$ cat src/rtl/debug_loader_pkg.sv
// Shared constants and state encoding for the host debug/boot loader.
package debug_pkg;

  // Host command bytes
  localparam logic [7:0] CMD_LOAD = 8'h4C;  // 'L'
  localparam logic [7:0] CMD_RUN  = 8'h52;  // 'R'
  localparam logic [7:0] CMD_HALT = 8'h48;  // 'H'
  localparam logic [7:0] CMD_STEP = 8'h53;  // 'S'
  localparam logic [7:0] CMD_RST  = 8'h58;  // 'X'

  // Response codes
  localparam logic [7:0] RSP_ACK = 8'h06;
  localparam logic [7:0] RSP_NAK = 8'h15;

  // Length of the CPU reset pulse issued by 'X'
  localparam int unsigned CPU_RST_CYCLES = 2;

  // Controller states; encodings kept identical to the legacy localparams
  typedef enum logic [3:0] {
    ST_IDLE    = 4'd0,
    ST_LEN_HI  = 4'd1,
    ST_LEN_LO  = 4'd2,
    ST_WORD    = 4'd3,
    ST_WRITE   = 4'd4,
    ST_STEP    = 4'd5,
    ST_CAPTURE = 4'd6,
    ST_CPU_RST = 4'd7,
    ST_SEND    = 4'd8
  } state_t;

  // Final response of a load: NAK if any word fell outside the memory
  function automatic logic [7:0] load_rsp(input logic overflow);
    return overflow ? RSP_NAK : RSP_ACK;
  endfunction

endpackage

$ cat src/rtl/debug_tx_shift.sv
// Byte serializer: sends 1..4 bytes of a word MSB-first over valid/ready.
module debug_tx_shift #(
  parameter int unsigned SIZE = 32
) (
  input  logic            clk,
  input  logic            rst,
  input  logic            load_i,
  input  logic [SIZE-1:0] word_i,
  input  logic [2:0]      nbytes_i,
  input  logic            tx_ready_i,
  output logic [7:0]      tx_data_o,
  output logic            tx_valid_o,
  output logic            done_o
);

  logic [SIZE-1:0] sh_q, sh_d;
  logic [2:0]      rem_q, rem_d;
  logic            valid_q, valid_d;
  logic            fire;

  assign fire       = valid_q & tx_ready_i;
  assign tx_data_o  = sh_q[SIZE-1 -: 8];
  assign tx_valid_o = valid_q;
  assign done_o     = fire & (rem_q == 3'd0);

  // Next-state: left-align the payload on load, shift one byte per handshake
  always_comb begin
    sh_d    = sh_q;
    rem_d   = rem_q;
    valid_d = valid_q;
    if (load_i) begin
      sh_d    = word_i << (SIZE - 32'(nbytes_i) * 32'd8);
      rem_d   = nbytes_i - 3'd1;
      valid_d = 1'b1;
    end else if (fire) begin
      if (rem_q == 3'd0) begin
        valid_d = 1'b0;
      end else begin
        sh_d  = sh_q << 8;
        rem_d = rem_q - 3'd1;
      end
    end
  end

  // State registers
  always_ff @(posedge clk) begin
    if (rst) begin
      sh_q    <= '0;
      rem_q   <= '0;
      valid_q <= 1'b0;
    end else begin
      sh_q    <= sh_d;
      rem_q   <= rem_d;
      valid_q <= valid_d;
    end
  end

endmodule

$ cat src/rtl/debug_loader.sv
// Host debug/boot controller: loads instruction memory over a byte link and
// controls run/halt/step/reset of the mips pipeline.
module debug_loader
  import debug_pkg::*;
#(
  parameter int unsigned SIZE   = 32,
  parameter int unsigned ADDR_W = 10
) (
  input  logic              clk,
  input  logic              rst,
  input  logic [7:0]        i_rx_data,
  input  logic              i_rx_valid,
  output logic [7:0]        o_tx_data,
  output logic              o_tx_valid,
  input  logic              i_tx_ready,
  output logic              o_imem_we,
  output logic [ADDR_W-1:0] o_imem_addr,
  output logic [SIZE-1:0]   o_imem_data,
  output logic              o_stall,
  output logic              o_cpu_rst,
  input  logic [SIZE-1:0]   i_pc
);

  state_t            state_q, state_d;
  logic              stall_q, stall_d;
  logic              cpu_rst_q, cpu_rst_d;
  logic              we_q, we_d;
  logic [ADDR_W-1:0] addr_q, addr_d;
  logic [SIZE-1:0]   data_q, data_d;
  logic [7:0]        len_hi_q, len_hi_d;
  logic [15:0]       rem_q, rem_d;        // words still to receive
  logic [15:0]       idx_q, idx_d;        // index of the word being received
  logic [1:0]        byte_cnt_q, byte_cnt_d;
  logic [23:0]       word_q, word_d;      // first three bytes of the word
  logic              ovf_q, ovf_d;
  logic [1:0]        rst_cnt_q, rst_cnt_d;

  logic              tx_load;
  logic [SIZE-1:0]   tx_word;
  logic [2:0]        tx_nbytes;
  logic              tx_done;
  logic              idx_in_range;

  assign idx_in_range = (32'(idx_q) >> ADDR_W) == 32'd0;

  assign o_stall     = stall_q;
  assign o_cpu_rst   = cpu_rst_q;
  assign o_imem_we   = we_q;
  assign o_imem_addr = addr_q;
  assign o_imem_data = data_q;

  debug_tx_shift #(
    .SIZE(SIZE)
  ) u_tx (
    .clk        (clk),
    .rst        (rst),
    .load_i     (tx_load),
    .word_i     (tx_word),
    .nbytes_i   (tx_nbytes),
    .tx_ready_i (i_tx_ready),
    .tx_data_o  (o_tx_data),
    .tx_valid_o (o_tx_valid),
    .done_o     (tx_done)
  );

  // Command decode and load/step/reset sequencing
  always_comb begin
    state_d    = state_q;
    stall_d    = stall_q;
    cpu_rst_d  = cpu_rst_q;
    we_d       = 1'b0;
    addr_d     = addr_q;
    data_d     = data_q;
    len_hi_d   = len_hi_q;
    rem_d      = rem_q;
    idx_d      = idx_q;
    byte_cnt_d = byte_cnt_q;
    word_d     = word_q;
    ovf_d      = ovf_q;
    rst_cnt_d  = rst_cnt_q;
    tx_load    = 1'b0;
    tx_word    = '0;
    tx_nbytes  = 3'd1;

    case (state_q)
      ST_IDLE: begin
        if (i_rx_valid) begin
          case (i_rx_data)
            CMD_LOAD: begin
              stall_d   = 1'b1;
              cpu_rst_d = 1'b1;
              idx_d     = '0;
              ovf_d     = 1'b0;
              state_d   = ST_LEN_HI;
            end
            CMD_RUN: begin
              stall_d = 1'b0;
              tx_load = 1'b1;
              tx_word = SIZE'(RSP_ACK);
              state_d = ST_SEND;
            end
            CMD_HALT: begin
              stall_d = 1'b1;
              tx_load = 1'b1;
              tx_word = SIZE'(RSP_ACK);
              state_d = ST_SEND;
            end
            CMD_STEP: begin
              if (stall_q) begin
                stall_d = 1'b0;
                state_d = ST_STEP;
              end else begin
                tx_load = 1'b1;
                tx_word = SIZE'(RSP_NAK);
                state_d = ST_SEND;
              end
            end
            CMD_RST: begin
              cpu_rst_d = 1'b1;
              stall_d   = 1'b1;
              rst_cnt_d = '0;
              state_d   = ST_CPU_RST;
            end
            default: begin
              tx_load = 1'b1;
              tx_word = SIZE'(RSP_NAK);
              state_d = ST_SEND;
            end
          endcase
        end
      end

      ST_LEN_HI: begin
        if (i_rx_valid) begin
          len_hi_d = i_rx_data;
          state_d  = ST_LEN_LO;
        end
      end

      ST_LEN_LO: begin
        if (i_rx_valid) begin
          if ({len_hi_q, i_rx_data} == 16'd0) begin
            cpu_rst_d = 1'b0;
            tx_load   = 1'b1;
            tx_word   = SIZE'(RSP_ACK);
            state_d   = ST_SEND;
          end else begin
            rem_d      = {len_hi_q, i_rx_data};
            byte_cnt_d = '0;
            state_d    = ST_WORD;
          end
        end
      end

      // The write strobe is registered on the 4th byte so it appears in WRITE
      ST_WORD: begin
        if (i_rx_valid) begin
          word_d     = {word_q[15:0], i_rx_data};
          byte_cnt_d = byte_cnt_q + 2'd1;
          if (byte_cnt_q == 2'd3) begin
            if (idx_in_range) begin
              we_d   = 1'b1;
              addr_d = ADDR_W'(idx_q);
              data_d = SIZE'({word_q, i_rx_data});
            end else begin
              ovf_d = 1'b1;
            end
            state_d = ST_WRITE;
          end
        end
      end

      ST_WRITE: begin
        idx_d = idx_q + 16'd1;
        if (rem_q == 16'd1) begin
          cpu_rst_d = 1'b0;
          tx_load   = 1'b1;
          tx_word   = SIZE'(load_rsp(ovf_q));
          state_d   = ST_SEND;
        end else begin
          rem_d   = rem_q - 16'd1;
          state_d = ST_WORD;
        end
      end

      ST_STEP: begin
        stall_d = 1'b1;
        state_d = ST_CAPTURE;
      end

      ST_CAPTURE: begin
        tx_load   = 1'b1;
        tx_word   = i_pc;
        tx_nbytes = 3'd4;
        state_d   = ST_SEND;
      end

      ST_CPU_RST: begin
        if (rst_cnt_q == 2'(CPU_RST_CYCLES - 1)) begin
          cpu_rst_d = 1'b0;
          tx_load   = 1'b1;
          tx_word   = SIZE'(RSP_ACK);
          state_d   = ST_SEND;
        end else begin
          rst_cnt_d = rst_cnt_q + 2'd1;
        end
      end

      ST_SEND: begin
        if (tx_done) state_d = ST_IDLE;
      end

      default: state_d = ST_IDLE;
    endcase
  end

  // State registers with synchronous reset
  always_ff @(posedge clk) begin
    if (rst) begin
      state_q    <= ST_IDLE;
      stall_q    <= 1'b1;
      cpu_rst_q  <= 1'b0;
      we_q       <= 1'b0;
      addr_q     <= '0;
      data_q     <= '0;
      len_hi_q   <= '0;
      rem_q      <= '0;
      idx_q      <= '0;
      byte_cnt_q <= '0;
      word_q     <= '0;
      ovf_q      <= 1'b0;
      rst_cnt_q  <= '0;
    end else begin
      state_q    <= state_d;
      stall_q    <= stall_d;
      cpu_rst_q  <= cpu_rst_d;
      we_q       <= we_d;
      addr_q     <= addr_d;
      data_q     <= data_d;
      len_hi_q   <= len_hi_d;
      rem_q      <= rem_d;
      idx_q      <= idx_d;
      byte_cnt_q <= byte_cnt_d;
      word_q     <= word_d;
      ovf_q      <= ovf_d;
      rst_cnt_q  <= rst_cnt_d;
    end
  end

endmodule

$ cat config.mk
export PLATFORM = ihp-sg13g2
export DESIGN_NAME = debug_loader
export DESIGN_NICKNAME = d
export VERILOG_FILES = /design/src/rtl/debug_loader_pkg.sv /design/src/rtl/debug_tx_shift.sv /design/src/rtl/debug_loader.sv
export SDC_FILE = /design/constraint.sdc
export NUM_CORES = 1
export LEC_CHECK = 0
export BUFFER_PORTS_ARGS = -buffer_cell sg13g2_buf_4
export CAP_MARGIN = 20
export CORE_ASPECT_RATIO = 0.75
export CORE_MARGIN = 24
export CORE_UTILIZATION = 53
export CTS_BUF_LIST = sg13g2_buf_16
export CTS_CLUSTER_SIZE = 5
export DETAILED_ROUTE_END_ITERATION = 7
export GPL_ROUTABILITY_DRIVEN = 0
export PLACE_DENSITY = 0.75
export SYNTH_ARGS = -nofsm -noshare
export SYNTH_HDL_FRONTEND = slang
export SYNTH_SLANG_ARGS = --single-unit
$ cat constraint.sdc
create_clock -name clk -period 2.65 [get_ports clk]
set_input_delay 0.53 -clock clk [delete_from_list [all_inputs] [get_ports clk]]
set_output_delay 0.53 -clock clk [all_outputs]
set_load 0.05 [all_outputs]
$ cat ihp-sg13g2_excerpts/config.mk
# Excerpt of ihp-sg13g2/config.mk
# The design's config.mk overrides what is set with ?=.
export DONT_USE_CELLS += \
sg13g2_lgcp_1 \
sg13g2_sighold \
sg13g2_slgcp_1 \
sg13g2_dfrbp_2
export CORE_MARGIN ?= 17.5
export PLACE_DENSITY ?= 0.65
export MIN_ROUTING_LAYER    ?= Metal2
export MAX_ROUTING_LAYER    ?= Metal5
$ cat ihp-sg13g2_excerpts/tech.lef
# Excerpt of ihp-sg13g2/lef/sg13g2_tech.lef
LAYER Metal2
  TYPE ROUTING ;
  DIRECTION VERTICAL ;
  PITCH 0.48 ;
  WIDTH 0.20 ;
END Metal2
LAYER Metal3
  TYPE ROUTING ;
  DIRECTION HORIZONTAL ;
  PITCH 0.42 ;
  WIDTH 0.20 ;
END Metal3
LAYER Metal4
  TYPE ROUTING ;
  DIRECTION VERTICAL ;
  PITCH 0.48 ;
  WIDTH 0.20 ;
END Metal4
LAYER Metal5
  TYPE ROUTING ;
  DIRECTION HORIZONTAL ;
  PITCH 0.42 ;
  WIDTH 0.20 ;
END Metal5
# Excerpt of ihp-sg13g2/lef/sg13g2_stdcell.lef
SITE CoreSite
  CLASS CORE ;
  SIZE 0.48 BY 3.78 ;
END CoreSite
$ cat ihp-sg13g2_excerpts/setRC.tcl
# Excerpt of ihp-sg13g2/setRC.tcl
# Resistance in kohm and capacitance in pF, per um of wire. Final timing uses extracted values instead.
set_layer_rc -layer Metal2 -resistance 2.53519E-03 -capacitance 1.69121E-04
set_layer_rc -layer Metal3 -resistance 1.54329E-03 -capacitance 1.82832E-04
set_layer_rc -layer Metal4 -resistance 6.31424E-04 -capacitance 1.66454E-04
set_layer_rc -layer Metal5 -resistance 6.84051E-04 -capacitance 8.57431E-05
set_wire_rc -signal -resistance 2.07259E-03 -capacitance 1.73072E-04
set_wire_rc -clock -resistance 2.48603E-03 -capacitance 1.44812E-04
$ cat ihp-sg13g2_excerpts/cells.lib
/* Parts of the Liberty data used for synthesis and timing (excerpt, values as in the source).
   Cells: for some kinds of gate, the type with the most total area after synthesis. It also covers
   part of the worst setup path after synthesis. Some of that path's arcs have their delay table,
   with only the index points near the path's slews and loads. Where several tables fit an arc's
   edges, the slowest sets its delay; tables that set no delay on this path are left out. The other
   tables are samples, cut to their first index points. Everything else is left out. */
/* ihp-sg13g2/lib/sg13g2_stdcell_typ_1p20V_25C.lib */
library (sg13g2_stdcell_typ_1p20V_25C) {
  delay_model : table_lookup;
  capacitive_load_unit (1,pf);
  leakage_power_unit : "1pW";
  time_unit : "1ns";
  voltage_unit : "1V";
  nom_temperature : 25;
  nom_voltage : 1.2;
  operating_conditions (sg13g2_stdcell_typ_1p20V_25C) {
    process : 1;
    temperature : 25;
    voltage : 1.2;
  }
  power_lut_template (POWER_7x7ds1) {
    variable_1 : input_transition_time;
    variable_2 : total_output_net_capacitance;
  }
  lu_table_template (TIMING_DELAY_7x7ds1) {
    variable_1 : input_net_transition;
    variable_2 : total_output_net_capacitance;
  }
  power_lut_template (passive_POWER_7x1ds1) {
    variable_1 : input_transition_time;
  }
  cell (sg13g2_a21oi_1) {
    area : 9.072;
    cell_leakage_power : 114.477;
    pin (Y) {
      direction : "output";
      function : "!((A1*A2)+B1)";
    }
    pin (A1) {
      direction : "input";
      capacitance : 0.00301392;
    }
    pin (A2) {
      direction : "input";
      capacitance : 0.00304949;
    }
    pin (B1) {
      direction : "input";
      capacitance : 0.00287829;
    }
  }
  cell (sg13g2_and4_1) {
    area : 14.5152;
    pin (X) {
      direction : "output";
      function : "(A*B*C*D)";
      timing () {
        related_pin : "B";
        timing_sense : positive_unate;
        timing_type : combinational;
        cell_rise (TIMING_DELAY_7x7ds1) {
          index_1 ("0.0966, 0.174, 0.3294, 0.6408");
          index_2 ("0.001, 0.0234, 0.039");
          values ( \
            "0.157046, 0.240545, 0.285983", \
            "0.18056, 0.26552, 0.311143", \
            "0.217087, 0.304998, 0.350972", \
            "0.270831, 0.3647, 0.411112" \
          );
        }
      }
    }
    pin (A) {
      direction : "input";
      capacitance : 0.00236977;
    }
    pin (B) {
      direction : "input";
      capacitance : 0.00249579;
    }
    pin (C) {
      direction : "input";
      capacitance : 0.00249119;
    }
    pin (D) {
      direction : "input";
      capacitance : 0.00249915;
    }
  }
  cell (sg13g2_buf_1) {
    area : 7.2576;
    cell_leakage_power : 110.317;
    pin (X) {
      direction : "output";
      function : "A";
    }
    pin (A) {
      direction : "input";
      capacitance : 0.00226339;
    }
  }
  cell (sg13g2_buf_4) {
    area : 14.5152;
    pin (X) {
      direction : "output";
      function : "A";
      timing () {
        related_pin : "A";
        timing_sense : positive_unate;
        timing_type : combinational;
        cell_fall (TIMING_DELAY_7x7ds1) {
          index_1 ("0.0186, 0.0966");
          index_2 ("0.001, 0.0936, 0.156");
          values ( \
            "0.0624446, 0.126646, 0.162059", \
            "0.0998451, 0.165055, 0.200625" \
          );
        }
      }
    }
    pin (A) {
      direction : "input";
      capacitance : 0.00370215;
    }
  }
  cell (sg13g2_dfrbpq_1) {
    area : 48.9888;
    cell_leakage_power : 510.516;
    pin (Q) {
      direction : "output";
      function : "IQ";
    }
    pin (CLK) {
      direction : "input";
      capacitance : 0.00276968;
      internal_power () {
        rise_power (passive_POWER_7x1ds1) {
          index_1 ("0.0186, 0.0966, 0.174");
          values ( \
            "0.0110468, 0.0106605, 0.0106869" \
          );
        }
      }
    }
    pin (D) {
      direction : "input";
      capacitance : 0.00141962;
    }
    pin (RESET_B) {
      direction : "input";
      capacitance : 0.00508666;
    }
    ff (IQ,IQN) {
      clear : "RESET_B'";
      clocked_on : "CLK";
      next_state : "D";
    }
  }
  cell (sg13g2_nand2_1) {
    area : 7.2576;
    cell_leakage_power : 81.2456;
    pin (Y) {
      direction : "output";
      function : "!(A*B)";
      internal_power () {
        related_pin : "B";
        rise_power (POWER_7x7ds1) {
          index_1 ("0.0186, 0.0966, 0.174");
          index_2 ("0.001, 0.0234, 0.039");
          values ( \
            "0.00191815, 0.00206323, 0.00203896", \
            "0.00176814, 0.00192937, 0.00193448", \
            "0.00188254, 0.00186873, 0.00190522" \
          );
        }
      }
    }
    pin (A) {
      direction : "input";
      capacitance : 0.00288593;
    }
    pin (B) {
      direction : "input";
      capacitance : 0.00297812;
    }
  }
  cell (sg13g2_nor4_1) {
    area : 10.8864;
    pin (Y) {
      direction : "output";
      function : "!(A+B+C+D)";
      timing () {
        related_pin : "D";
        timing_sense : negative_unate;
        timing_type : combinational;
        cell_rise (TIMING_DELAY_7x7ds1) {
          index_1 ("0.0186, 0.0966, 0.174");
          index_2 ("0.001, 0.0234, 0.039");
          values ( \
            "0.0712824, 0.340684, 0.524092", \
            "0.0957404, 0.36616, 0.550425", \
            "0.114737, 0.393262, 0.577371" \
          );
        }
      }
    }
    pin (A) {
      direction : "input";
      capacitance : 0.00298675;
    }
    pin (B) {
      direction : "input";
      capacitance : 0.003003;
    }
    pin (C) {
      direction : "input";
      capacitance : 0.00297233;
    }
    pin (D) {
      direction : "input";
      capacitance : 0.00283259;
    }
  }
  cell (sg13g2_o21ai_1) {
    area : 9.072;
    pin (Y) {
      direction : "output";
      function : "!((A1+A2)*B1)";
      timing () {
        related_pin : "A2";
        timing_sense : negative_unate;
        timing_type : combinational;
        cell_fall (TIMING_DELAY_7x7ds1) {
          index_1 ("0.0186, 0.0966");
          index_2 ("0.001, 0.0234");
          values ( \
            "0.0393224, 0.133673", \
            "0.0625656, 0.168741" \
          );
        }
      }
    }
    pin (A1) {
      direction : "input";
      capacitance : 0.00337155;
    }
    pin (A2) {
      direction : "input";
      capacitance : 0.0033406;
    }
    pin (B1) {
      direction : "input";
      capacitance : 0.00320963;
    }
  }
  cell (sg13g2_xnor2_1) {
    area : 14.5152;
    pin (Y) {
      direction : "output";
      function : "!(A^B)";
      timing () {
        related_pin : "B";
        timing_sense : positive_unate;
        timing_type : combinational;
        when : "A";
        cell_rise (TIMING_DELAY_7x7ds1) {
          index_1 ("0.0186, 0.0966, 0.174");
          index_2 ("0.001, 0.0234");
          values ( \
            "0.0680719, 0.134896", \
            "0.100331, 0.168662", \
            "0.121679, 0.190904" \
          );
        }
      }
    }
    pin (A) {
      direction : "input";
      capacitance : 0.00562179;
    }
    pin (B) {
      direction : "input";
      capacitance : 0.00508831;
    }
  }
}
## The excerpt's cells in the synthesized netlist

Instances and area:

| cell type | count | area of all instances (µm²) |
|---|---|---|
| dfrbpq_1 | 154 | 7544.3 |
| nand2_1 | 195 | 1415.2 |
| a21oi_1 | 120 | 1088.6 |
| buf_1 | 58 | 420.9 |
| o21ai_1 | 41 | 372.0 |
| xnor2_1 | 17 | 246.8 |
| nor4_1 | 15 | 163.3 |
| and4_1 | 7 | 101.6 |
| buf_4 | 6 | 87.1 |
| types not in the excerpt (24) | 326 | 3188.8 |
| all cells | 939 | 14628.6 |

## Slew, load and delay along the worst setup path after synthesis

No wires, ideal clock.

| start of the path | value |
|---|---|
| path kind | in2reg |
| arrival at the input port | 0.5300 ns |

Arcs:

| cell type | pins | transitions | slew at the input (ns) | load capacitance (pF) | arc delay (ns) | output arrival (ns) |
|---|---|---|---|---|---|---|
| buf_4 | A->X | fall->fall | 0.0000 | 0.0260 | 0.0708 | 0.6008 |
| nor4_2 | A->Y | fall->rise | 0.0340 | 0.0136 | 0.1922 | 0.7930 |
| and4_1 | B->X | rise->rise | 0.1750 | 0.0059 | 0.1993 | 0.9923 |
| o21ai_1 | A2->Y | rise->fall | 0.0521 | 0.0022 | 0.0548 | 1.0470 |
| buf_1 | A->X | fall->fall | 0.0465 | 0.0168 | 0.1038 | 1.1508 |
| buf_2 | A->X | fall->fall | 0.0610 | 0.0307 | 0.1212 | 1.2720 |
| nor4_1 | D->Y | fall->rise | 0.0595 | 0.0051 | 0.1336 | 1.4056 |
| xnor2_1 | B->Y | rise->rise | 0.1575 | 0.0030 | 0.1233 | 1.5289 |
| nor2_1 | B->Y | rise->fall | 0.0783 | 0.0014 | 0.0396 | 1.5684 |

| at the end point | value |
|---|---|
| arrival | 1.5684 ns |
| data required time | 2.5262 ns |
| setup slack | 0.9578 ns |

==> metrics.txt <==
leakage power summed over all cells 0.614 uW; post-route setup TNS 0 ns; synthesized flop and latch total 154; number of endpoints with negative hold slack in the final report 0; final period demand of the worst path 2.12 ns; grt Metal4 use 0.0765%; maximum clock path buffer count 3; share of synthesized area occupied by flip-flops and latches 51.6%; Sequential cell area 7540 um2; vertical die dimension 192 um; largest net degree at the start of global routing 17; hold crit path type reg2reg; actual slew at the worst max-slew pin 0.474 ns; max-fanout violation count 1; antenna diode count 0; Max Slew Vio Count 0; TritonCTS Sinks 154; starting utilization of the core area 54.6%; Critical Path RT 2.82 ns; Register-to-Register Path Depth 9; vias after detailed routing 7082; Core Region 26800 um2; number of warning messages in the yosys log 1; Post-Layout Cell Count 1240; run status finished, violations left; synthesized netlist cell count 939; violated checks fanout limit; commonest cells after routing, fill and taps aside nand2_1 (195), dfrbpq_1 (154), tiehi (154); Max-Slew Margin vs Limit 81.1%; DRC 0; PD cells 397 nW/um2; Startpoint Class register; multiplexer fraction of the synthesized cell area 1.74%; area fraction in and, or, nand and nor cells after synthesis 24.3%; router iterations before antenna repair 4; post-synthesis to final-layout area growth 31.7%; clock root buffer master buf_16; most congested layer reported by global routing Metal2; Reg-to-Reg Start state_q[0]; mean post-synth cell area 15.6 um2; type of element capturing the critical path register; critical path's slowest cell a21oi_1; number of buffers added on ports 97; number of tapcells 0; final worst path period share 80.0%; ordered list of cells on the worst path buf_1 -> or2_1 -> or2_1 -> a21oi_1 -> buf_2 -> nor3_2 -> buf_1 -> buf_1 -> a22oi_1; TritonCTS clock tree done; max-cap viol count 0; endpoint of the worst register-to-register path u_tx.sh_q[31]; number of nets in the final layout 1280; Overall Global Routing Usage 8.90%; CP dominant cell by count buf_1; category of the critical setup timing path reg2reg; final hold slack 0.289 ns; clock skew 0.0221 ns; count of antenna-violating nets left after detailed routing 0; routed length per placed instance 25.0 um; DIE AREA 46000 um2; cell count after placement 1185; number of post-CTS setup repair buffers 0; standard cell area after detailed placement 17000 um2; Die Width 240 um; Metal3 track utilization from global routing 15.5%; worst hold endpoint o_imem_data[29]; Crit path buffers/inverters 4; final setup fails 0; Vias per Instance 5.71; total length of routed wires 31.0 mm; Largest stage delay, worst path 0.26 ns; maximum vdd drop 6.61 mV; proportion of layout cells with a drive suffix above 1 12.8%; largest family of logic cells by synthesized area simple AND/OR/NAND/NOR gates; synth unique cells 33; HP Start word_q[21]; I/O pin count 98; quantity of gates resized following cts 0; fraction of synthesized cell area in xor and xnor cells 1.69%; TritonCTS buffer count 49; GRT Metal2 Usage 20.6%; compound-cell area share of the yosys netlist 14.2%; count of fill cells added during filler insertion 1199; number of global-route vias before repair 7425; HPWL Detailed 23.8 mm; row count 37; commonest non-fill, non-tap cell in the layout nand2_1; total standard cell area after synthesis 14600 um2; detailed router's first-iteration violation count 515; post-cts hold buffer count 0; Top delay family on crit path buffers and inverters; Skew-Pair Late Insertion Delay 0.30 ns; crit-path max FO 8; Worst EP arrival 2.29 ns; first-pass GRT wire length 48.1 mm; final standard cell area without fillers 19300 um2; Multi-input gate area 6140 um2; f_max 472 MHz; clock transition at the register clock pins on the worst setup and hold paths after CTS 0.02 ns; hold path depth 2; worst reg2reg setup slack 0.53 ns; antenna violations before repair 0; Clock H-tree levels 5; remaining global-route overflow 0; RSZ-0062 raised after global routing false
## final cells by class
| class | count | area share (%) |
|---|---|---|
| Clock buffer | 49 | 11.5 |
| Timing Repair Buffer | 177 | 10.3 |
| Sequential cell | 154 | 39.1 |
| Clock inverter | 6 | 0.169 |
| Tie cell | 154 | 5.80 |
| Inverter | 41 | 1.16 |
| Multi-Input combinational cell | 659 | 31.8 |
## Yosys cell counts, drive strengths merged
cell    number  area, um2
nor4        20        272
nand3b       3       38.1
nor2        55        403
buf         84        719
and2        25        227
a22oi       25        271
nand2b      19        178
and3         7       88.9
inv         41        223
nand3       33        299
and4         7        102
o21ai       41        372
or2          9       81.6
dfrbpq     154       7540
xnor2       17        247
nor2b        9       81.6
a21o        20        254
nand4       15        163
or4          2       29.0
a221oi       6       87.1
nor3        15        158
a21oi      120       1090
nand2      195       1420
mux2        14        254
tiehi        1       7.26
or3          2       25.4
## worst min-delay path, stage by stage (launching register included)
cell,delay [ns]
dfrbpq_1,0.17
nand2_1,0.03
a21oi_1,0.05
## how the worst max path moves through the flow
stage,start,end,cells after the start
3_5_place_dp,i_rx_data[3],u_tx.sh_q[27],10
3_3_place_gp,i_rx_data[3],u_tx.sh_q[29],10
4_1_cts,state_q[0],u_tx.sh_q[27],9
6_report,state_q[0],u_tx.sh_q[31],9
5_1_grt,state_q[0],u_tx.sh_q[27],9
2_1_floorplan,i_rx_data[7],idx_q[13],9
## report_power, final
part	switching, uW	internal [uW]
Sequential	51.7	3320
Clock	937	2680
Combinational	428	231
Total	1420	6230
## registers in the layout (all words and copies together), names as in the netlist, 2 cells and up
register / count
u_tx.rem_q: 3
byte_cnt_q: 2
rst_cnt_q: 2
idx_q: 16
u_tx.sh_q: 32
o_imem_data: 32
o_imem_addr: 10
state_q: 4
word_q: 24
len_hi_q: 8
rem_q: 16
## layer usage
layer / routed length (um) / vias to the layer above
Metal1: - / 3738
Metal2: 15600 / 3204
Metal3: 14800 / 140
Metal4: 654 / 0
Metal5: 0 / -
## cells by family (layout without fill, tap and decap cells)
| family | Yosys count | in the layout |
|---|---|---|
| AO/OA/AOI/OAI | 212 | 212 |
| buffers and inverters | 125 | 273 |
| multiplexers | 14 | 14 |
| flip-flops | 154 | 154 |
| AND/OR/NAND/NOR | 416 | 416 |
| other | 1 | 154 |
| XOR/XNOR | 17 | 17 |
## metrics by stage
stage	power, uW	utilization, %	setup slack (ns)
finish	7650	71.9	0.529
global route	7860	71.9	0.497
CTS	7650	71.9	0.528
detailed placement	4030	63.5	0.502
global placement	4020	63.5	0.555
floorplan	3840	-	0.958
Power figures use the tool's default switching activity.
